## config.mk

```make
export PLATFORM = asap7
export DESIGN_NAME = cbfp_denorm_flat
export DESIGN_NICKNAME = d
export VERILOG_FILES = /design/src/rtl/cbfp_denorm_pkg.sv /design/src/rtl/cbfp_denorm_if.sv /design/src/rtl/cbfp_denorm_align_lane.sv /design/src/rtl/cbfp_denorm.sv /design/src/flat_wrapper.sv
export SDC_FILE = /design/constraint.sdc
export NUM_CORES = 2
export LEC_CHECK = 0
export CORE_ASPECT_RATIO = 1.75
export CORE_MARGIN = 2.5
export CORE_UTILIZATION = 60
export CORNER = BC
export DETAILED_ROUTE_END_ITERATION = 16
export DONT_BUFFER_PORTS = 1
export PLACE_DENSITY = 0.78
export SYNTH_ARGS = -nofsm -noshare
export SYNTH_HDL_FRONTEND = slang
export SYNTH_SLANG_ARGS = --single-unit
```

## constraint.sdc

```tcl
# times in ps, capacitances in fF
create_clock -name clk -period 960 [get_ports clk]
set_input_delay 288 -clock clk [delete_from_list [all_inputs] [get_ports clk]]
set_output_delay 288 -clock clk [all_outputs]
set_load 2 [all_outputs]
```

## src/rtl/cbfp_denorm_pkg.sv

```systemverilog
// cbfp_denorm_pkg: shared CBFP constants and types (package cbfp_pkg).
package cbfp_pkg;
  localparam int ARRAY_SIZE = 16;
  localparam int ROWS = 4;
  localparam int DIN_W = 11;
  localparam int CNT_W = 5;
  localparam int ROW_W = $clog2(ROWS);
  typedef logic signed [DIN_W-1:0] mant_t;
  typedef mant_t [ARRAY_SIZE-1:0] row_t;
  typedef logic [CNT_W-1:0] cnt_t;
  typedef enum logic {IDLE, EMIT} state_t;
  function automatic cnt_t cmin(input cnt_t a, input cnt_t b);
    return a < b ? a : b;
  endfunction
endpackage

```

## src/rtl/cbfp_denorm_if.sv

```systemverilog
// cbfp_denorm_if: row-in / aligned-row-out bus of the CBFP denormaliser.
interface cbfp_denorm_if;
  import cbfp_pkg::*;
  logic valid_in;
  row_t din_re;
  row_t din_im;
  cnt_t cnt_re;
  cnt_t cnt_im;
  logic valid_out;
  row_t dout_re;
  row_t dout_im;
  cnt_t dout_exp;
  logic dout_last;
  modport master (
    output valid_in, din_re, din_im, cnt_re, cnt_im,
    input valid_out, dout_re, dout_im, dout_exp, dout_last
  );
  modport slave (
    input valid_in, din_re, din_im, cnt_re, cnt_im,
    output valid_out, dout_re, dout_im, dout_exp, dout_last
  );
endinterface

```

## src/rtl/cbfp_denorm_align_lane.sv

```systemverilog
// cbfp_align_lane: per-lane arithmetic right shift; rounds half-up when CBFP_DENORM_ROUND_EN is defined.
module cbfp_align_lane
  import cbfp_pkg::*;
(
  input  mant_t din_i,
  input  cnt_t  sh_i,
  output mant_t dout_o
);
`ifdef CBFP_DENORM_ROUND_EN
  localparam logic signed [DIN_W:0] MAX = (DIN_W+1)'((1 << (DIN_W-1)) - 1);
  logic [DIN_W:0] rnd;
  logic signed [DIN_W:0] sum;
  logic signed [DIN_W:0] shr;
  always_comb begin
    rnd = (DIN_W+1)'(1) << (sh_i - cnt_t'(1));
    sum = {din_i[DIN_W-1], din_i} + rnd;
    shr = sum >>> sh_i;
    dout_o = sh_i == '0 ? din_i : sh_i >= cnt_t'(DIN_W) ? '0 : shr > MAX ? MAX[DIN_W-1:0] : shr[DIN_W-1:0];
  end
`else
  mant_t shr;
  always_comb begin
    shr = din_i >>> sh_i;
    dout_o = sh_i >= cnt_t'(DIN_W) ? {DIN_W{din_i[DIN_W-1]}} : shr;
  end
`endif
endmodule

```

## src/rtl/cbfp_denorm.sv

```systemverilog
// cbfp_denorm: realigns each 4-row CBFP block to its minimum exponent via ping-pong banks.
// Optional macro CBFP_DENORM_ROUND_EN adds half-up rounding and one output pipeline stage.
module cbfp_denorm
  import cbfp_pkg::*;
(
  input logic clk,
  input logic rstn,
  cbfp_denorm_if.slave bus
);
  row_t mem_re_q [2][ROWS];
  row_t mem_im_q [2][ROWS];
  cnt_t cre_q [2][ROWS];
  cnt_t cim_q [2][ROWS];
  cnt_t exp_q [2];
  logic [1:0] full_q;
  logic wr_bank_q, rd_bank_q, ovr_q;
  logic [ROW_W-1:0] wr_row_q, rd_row_q;
  cnt_t min_q, min_d, sh_re, sh_im;
  state_t state_q;
  logic wr_ok, wr_last, rd_last, emit;
  row_t al_re, al_im;
  logic v1_q, l1_q;
  cnt_t e1_q;
  row_t re1_q, im1_q;
  always_comb begin
    wr_ok = bus.valid_in && !(wr_row_q == '0 && &full_q);
    wr_last = wr_row_q == ROW_W'(ROWS-1);
    rd_last = rd_row_q == ROW_W'(ROWS-1);
    min_d = wr_row_q == '0 ? cmin(bus.cnt_re, bus.cnt_im) : cmin(min_q, cmin(bus.cnt_re, bus.cnt_im));
    emit = state_q == EMIT || full_q[rd_bank_q];
    sh_re = cre_q[rd_bank_q][rd_row_q] - exp_q[rd_bank_q];
    sh_im = cim_q[rd_bank_q][rd_row_q] - exp_q[rd_bank_q];
  end
  for (genvar l = 0; l < ARRAY_SIZE; l++) begin : g_lane
    cbfp_align_lane u_re (.din_i(mem_re_q[rd_bank_q][rd_row_q][l]), .sh_i(sh_re), .dout_o(al_re[l]));
    cbfp_align_lane u_im (.din_i(mem_im_q[rd_bank_q][rd_row_q][l]), .sh_i(sh_im), .dout_o(al_im[l]));
  end
  always_ff @(posedge clk) begin
    if (wr_ok) begin
      mem_re_q[wr_bank_q][wr_row_q] <= bus.din_re;
      mem_im_q[wr_bank_q][wr_row_q] <= bus.din_im;
      cre_q[wr_bank_q][wr_row_q] <= bus.cnt_re;
      cim_q[wr_bank_q][wr_row_q] <= bus.cnt_im;
    end
  end
  always_ff @(posedge clk) begin
    if (rstn) begin
      wr_row_q <= '0;
      wr_bank_q <= 1'b0;
      rd_row_q <= '0;
      rd_bank_q <= 1'b0;
      full_q <= '0;
      min_q <= '0;
      exp_q <= '{default: '0};
      ovr_q <= 1'b0;
      state_q <= IDLE;
      v1_q <= 1'b0;
      l1_q <= 1'b0;
      e1_q <= '0;
      re1_q <= '0;
      im1_q <= '0;
    end else begin
      if (bus.valid_in && !wr_ok) ovr_q <= 1'b1;
      if (wr_ok) begin
        min_q <= min_d;
        wr_row_q <= wr_last ? '0 : wr_row_q + ROW_W'(1);
        if (wr_last) begin
          exp_q[wr_bank_q] <= min_d;
          full_q[wr_bank_q] <= 1'b1;
          wr_bank_q <= ~wr_bank_q;
        end
      end
      v1_q <= emit;
      l1_q <= emit && rd_last;
      // A bank that fills on this same edge is picked up from IDLE next cycle, so no bubble appears
      if (emit) begin
        re1_q <= al_re;
        im1_q <= al_im;
        e1_q <= exp_q[rd_bank_q];
        if (rd_last) begin
          full_q[rd_bank_q] <= 1'b0;
          rd_bank_q <= ~rd_bank_q;
          rd_row_q <= '0;
          state_q <= full_q[~rd_bank_q] ? EMIT : IDLE;
        end else begin
          rd_row_q <= rd_row_q + ROW_W'(1);
          state_q <= EMIT;
        end
      end
    end
  end
  always_ff @(posedge clk) assert (rstn || !ovr_q);
`ifdef CBFP_DENORM_ROUND_EN
  logic v2_q, l2_q;
  cnt_t e2_q;
  row_t re2_q, im2_q;
  always_ff @(posedge clk) begin
    if (rstn) begin
      v2_q <= 1'b0;
      l2_q <= 1'b0;
      e2_q <= '0;
      re2_q <= '0;
      im2_q <= '0;
    end else begin
      v2_q <= v1_q;
      l2_q <= l1_q;
      e2_q <= e1_q;
      re2_q <= re1_q;
      im2_q <= im1_q;
    end
  end
  assign bus.valid_out = v2_q;
  assign bus.dout_last = l2_q;
  assign bus.dout_exp = e2_q;
  assign bus.dout_re = re2_q;
  assign bus.dout_im = im2_q;
`else
  assign bus.valid_out = v1_q;
  assign bus.dout_last = l1_q;
  assign bus.dout_exp = e1_q;
  assign bus.dout_re = re1_q;
  assign bus.dout_im = im1_q;
`endif
endmodule

```

## src/flat_wrapper.sv

```systemverilog
// flat-port wrapper written by rule: the top's interface ports become plain ports
module cbfp_denorm_flat import cbfp_pkg::*;
  (clk, rstn, bus_valid_in, bus_din_re, bus_din_im, bus_cnt_re, bus_cnt_im, bus_valid_out, bus_dout_re, bus_dout_im, bus_dout_exp, bus_dout_last);
  cbfp_denorm_if bus_i ();
  input logic clk;
  input logic rstn;
  input wire logic [$bits(bus_i.valid_in)-1:0] bus_valid_in;
  input wire logic [$bits(bus_i.din_re)-1:0] bus_din_re;
  input wire logic [$bits(bus_i.din_im)-1:0] bus_din_im;
  input wire logic [$bits(bus_i.cnt_re)-1:0] bus_cnt_re;
  input wire logic [$bits(bus_i.cnt_im)-1:0] bus_cnt_im;
  output wire logic [$bits(bus_i.valid_out)-1:0] bus_valid_out;
  output wire logic [$bits(bus_i.dout_re)-1:0] bus_dout_re;
  output wire logic [$bits(bus_i.dout_im)-1:0] bus_dout_im;
  output wire logic [$bits(bus_i.dout_exp)-1:0] bus_dout_exp;
  output wire logic [$bits(bus_i.dout_last)-1:0] bus_dout_last;
  assign bus_i.valid_in = bus_valid_in;
  assign bus_i.din_re = bus_din_re;
  assign bus_i.din_im = bus_din_im;
  assign bus_i.cnt_re = bus_cnt_re;
  assign bus_i.cnt_im = bus_cnt_im;
  assign bus_valid_out = bus_i.valid_out;
  assign bus_dout_re = bus_i.dout_re;
  assign bus_dout_im = bus_i.dout_im;
  assign bus_dout_exp = bus_i.dout_exp;
  assign bus_dout_last = bus_i.dout_last;
  cbfp_denorm u_core (.clk(clk), .rstn(rstn), .bus(bus_i));
endmodule
```

==> metrics <==
DIE AREA=4597 um2; htree depth=4; synthesized area=2353 um2; Synth area leader=DFFHQNx1; failing checks=slew limit; placed cell area=2277 um2; DRC viols=0; critical path startpoint category=flop; Top FF cell, synth=DFFHQNx1; Yosys top cell area share=40.65%; flip-flop and latch area=956.5 um2; Worst R2R End=u_core.bus.dout_re[38]$_SDFFE_PP0P_; Worst-path clk slew=17 ps; R2R setup slack=128 ps; post-route setup slack=128.3 ps; CTS buffer count=158; unrepaired setup endpoints after global routing=false; most frequent cells in the layout=AO21x1, DFFHQNx1, NOR2x1; worst r2r src=u_core.rd_row_q[0]$_SDFFE_PP0P_; reg2reg path depth=12; YS warnings=1; Worst Hold End=u_core.bus.dout_im[139]$_SDFFE_PP0P_; Async SR Flop Fraction=0%; nets=18,340; Tightest Pin Transition=411.4 ps; Worst Setup End Kind=flop; CP max-delay cell=FAx1; pwr/cell area=7370 nW/um2; area growth from synthesis to layout=0.6110%; Worst Path Arrival=935 ps; register area share after synthesis=40.65%; fmax=1202 MHz; Mean Syn Cell Area=0.1225 um2; CTS Hold Bufs=0; pre-CTS setup slack=181.3 ps; ANT nets after route=0; syn_nets=19,580; hold_sp=u_core.bus.dout_im[139]$_SDFFE_PP0P_; chip width=52.34 um; kind of critical path=flop to flop; WHS=35.58 ps; endpoints failing hold=0; clock skew=14.15 ps; Cells after Synth=19,220; I/O pin count=724; worst relative slew slack=-28.56%; Slew Viols, Final=227; clk sinks=3,280; postcts setup bufs=0; RePlAce Congestion=0.6554; synthesized flop and latch total=3,280; post-route minimum period=831.7 ps; Clock Latency Late Sink=113 ps; 1st-pass router iterations=6; cell area after layout=2367 um2; Area contributors post-synth=DFFHQNx1, AO21x1, NOR2x1; WL/cell=3.672 um; core area=3904 um2; post-CTS sizing=0; final worst-path cycle share=86.63%; largest net degree at the start of global routing=157; Vias/cell=8.817; required time worst endpoint=1063 ps; global-route wire length before repair=95,040 um; Clk Tree Root Cell=BUFx16f; initial DRC count=4,681; clock tree buffer depth=4; Synth cell types=50; filler cell count=20,510; commonest non-fill, non-tap cell in the layout=AO21x1; max incr delay on CP=144 ps; area of the multi-input gates=1200 um2; DP HPWL=48,360 um; crit-path max FO=96; status=complete, but fails checks; cell chain of the critical path=BUFx6f -> OA211x2 -> OR3x1 -> AO21x2 -> INVx2 -> FAx1 -> FAx1 -> INVx2 -> BUFx3 -> OA211x2 -> AO21x1 -> AO32x1; endpoints failing setup=0; n_diodes=0; Hold Path Class=flop to flop; Initial Util=60.27%; share of cells above drive strength 1=19.33%; Static Leak=1525 nW; die height=87.84 um; Hold Crit Depth=1; worst vdd ir=3825 uV; utilization after layout=60.64%; routed wire length=69,240 um; Overflow after GRT=0; number of global-route vias before repair=143,200; worst setup path start=u_core.rd_row_q[0]$_SDFFE_PP0P_; Final TNS setup=0 ps; TritonCTS clock tree=done; Tot GR Track Use=17.19%; row count=306; Vias=166,200; PortBufs=0; MaxCap Viol Count=0
flip-flops by register name (all words and copies together) (netlist names), 5 cells and up, named ones only:
register / cells
u_core.mem_im_q: 1408
u_core.mem_re_q: 1408
u_core.bus.dout_im: 176
u_core.bus.dout_re: 176
u_core.cim_q: 40
u_core.cre_q: 40
u_core.exp_q: 10
u_core.bus.dout_exp: 5
u_core.min_q: 5
power breakdown:
group | leakage (nW) | switching (W) | internal, W
sequential | 493 | 0.000860 | 0.00698
clock | 88.1 | 0.00186 | 0.00262
combinational | 944 | 0.00236 | 0.00277
metal layers:
layer  GRT usage, %  wire, um  vias up
M1                -         -    62130
M2            28.30     17520    90660
M3            38.00     35730    11430
M4            5.944      8384     1842
M5            10.71      7042      101
M6           0.1664        88       58
M7           0.9780       472        -
area by class of cell:
class                      count  share of cell area [%]
multi-input combinational  12650                   50.71
sequential                  3280                   40.41
clock buffer                 242                   3.551
inverter                    1644                   3.049
timing repair buffer         241                   1.166
tap                          766                  0.9435
clock inverter                31                  0.1774
worst max-delay path: cells and delay by family, from the launching register on:
kind | cells | cell delay [ps]
buffers and inverters | 4 | 225
adders and majority gates | 2 | 203
and+or+nand+nor | 1 | 32
DFF | 1 | 79
AOI/OAI and AO/OA | 5 | 186
how the worst max path moves through the flow:
stage / endpoint
after floorplan: u_core.bus.dout_im[78]$_SDFFE_PP0P_
after global placement: u_core.bus.dout_re[16]$_SDFFE_PP0P_
after detailed placement: u_core.bus.dout_re[38]$_SDFFE_PP0P_
after CTS: u_core.bus.dout_re[38]$_SDFFE_PP0P_
after global routing: u_core.bus.dout_re[38]$_SDFFE_PP0P_
final: u_core.bus.dout_re[38]$_SDFFE_PP0P_
metrics by stage:
step	instances	power, W
after floorplan	19220	0.01238
after detailed placement	18570	0.01305
final	18850	0.01745
after CTS	18850	0.01737
after global routing	18850	0.01776
after global placement	18570	0.01301
kinds of logic after synthesis:
kind of cell	after synthesis	synth area share [%]
adders and majority gates	5	0.04028
AOI/OAI and AO/OA	6547	28.05
DFF	3280	40.65
buffers and inverters	3286	8.372
xor gates and xnor gates	7	0.04771
and+or+nand+nor	6090	22.84
cell usage after synthesis (2+ instances only):
| cell | count |
|---|---|
| OA21x2 | 653 |
| AO21x2 | 2 |
| BUFx3 | 104 |
| BUFx12f | 5 |
| OAI21x1 | 251 |
| NOR3x1 | 27 |
| XNOR2x2 | 4 |
| AOI221x1 | 35 |
| INVx2 | 3 |
| OA211x2 | 1453 |
| AO21x1 | 3684 |
| AND5x1 | 22 |
| AND2x2 | 552 |
| BUFx6f | 28 |
| AOI211x1 | 68 |
| AOI21x1 | 67 |
| OR2x2 | 252 |
| BUFx4f | 19 |
| AO221x1 | 99 |
| NOR2x1 | 2596 |
| AO22x1 | 16 |
| NAND2x2 | 3 |
| OR3x2 | 3 |
| BUFx2 | 1486 |
| OR3x1 | 777 |
| DFFHQNx1 | 3280 |
| OR4x1 | 24 |
| NAND3x1 | 5 |
| XOR2x2 | 3 |
| INVx1 | 1641 |
| OAI22x1 | 59 |
| AND3x1 | 368 |
| AO32x1 | 127 |
| OA22x2 | 2 |
| FAx1 | 4 |
| AOI22x1 | 5 |
| AO221x2 | 19 |
| AO211x2 | 2 |
| NAND2x1 | 1393 |
| AND4x1 | 64 |
Power figures use the tool's default switching activity.
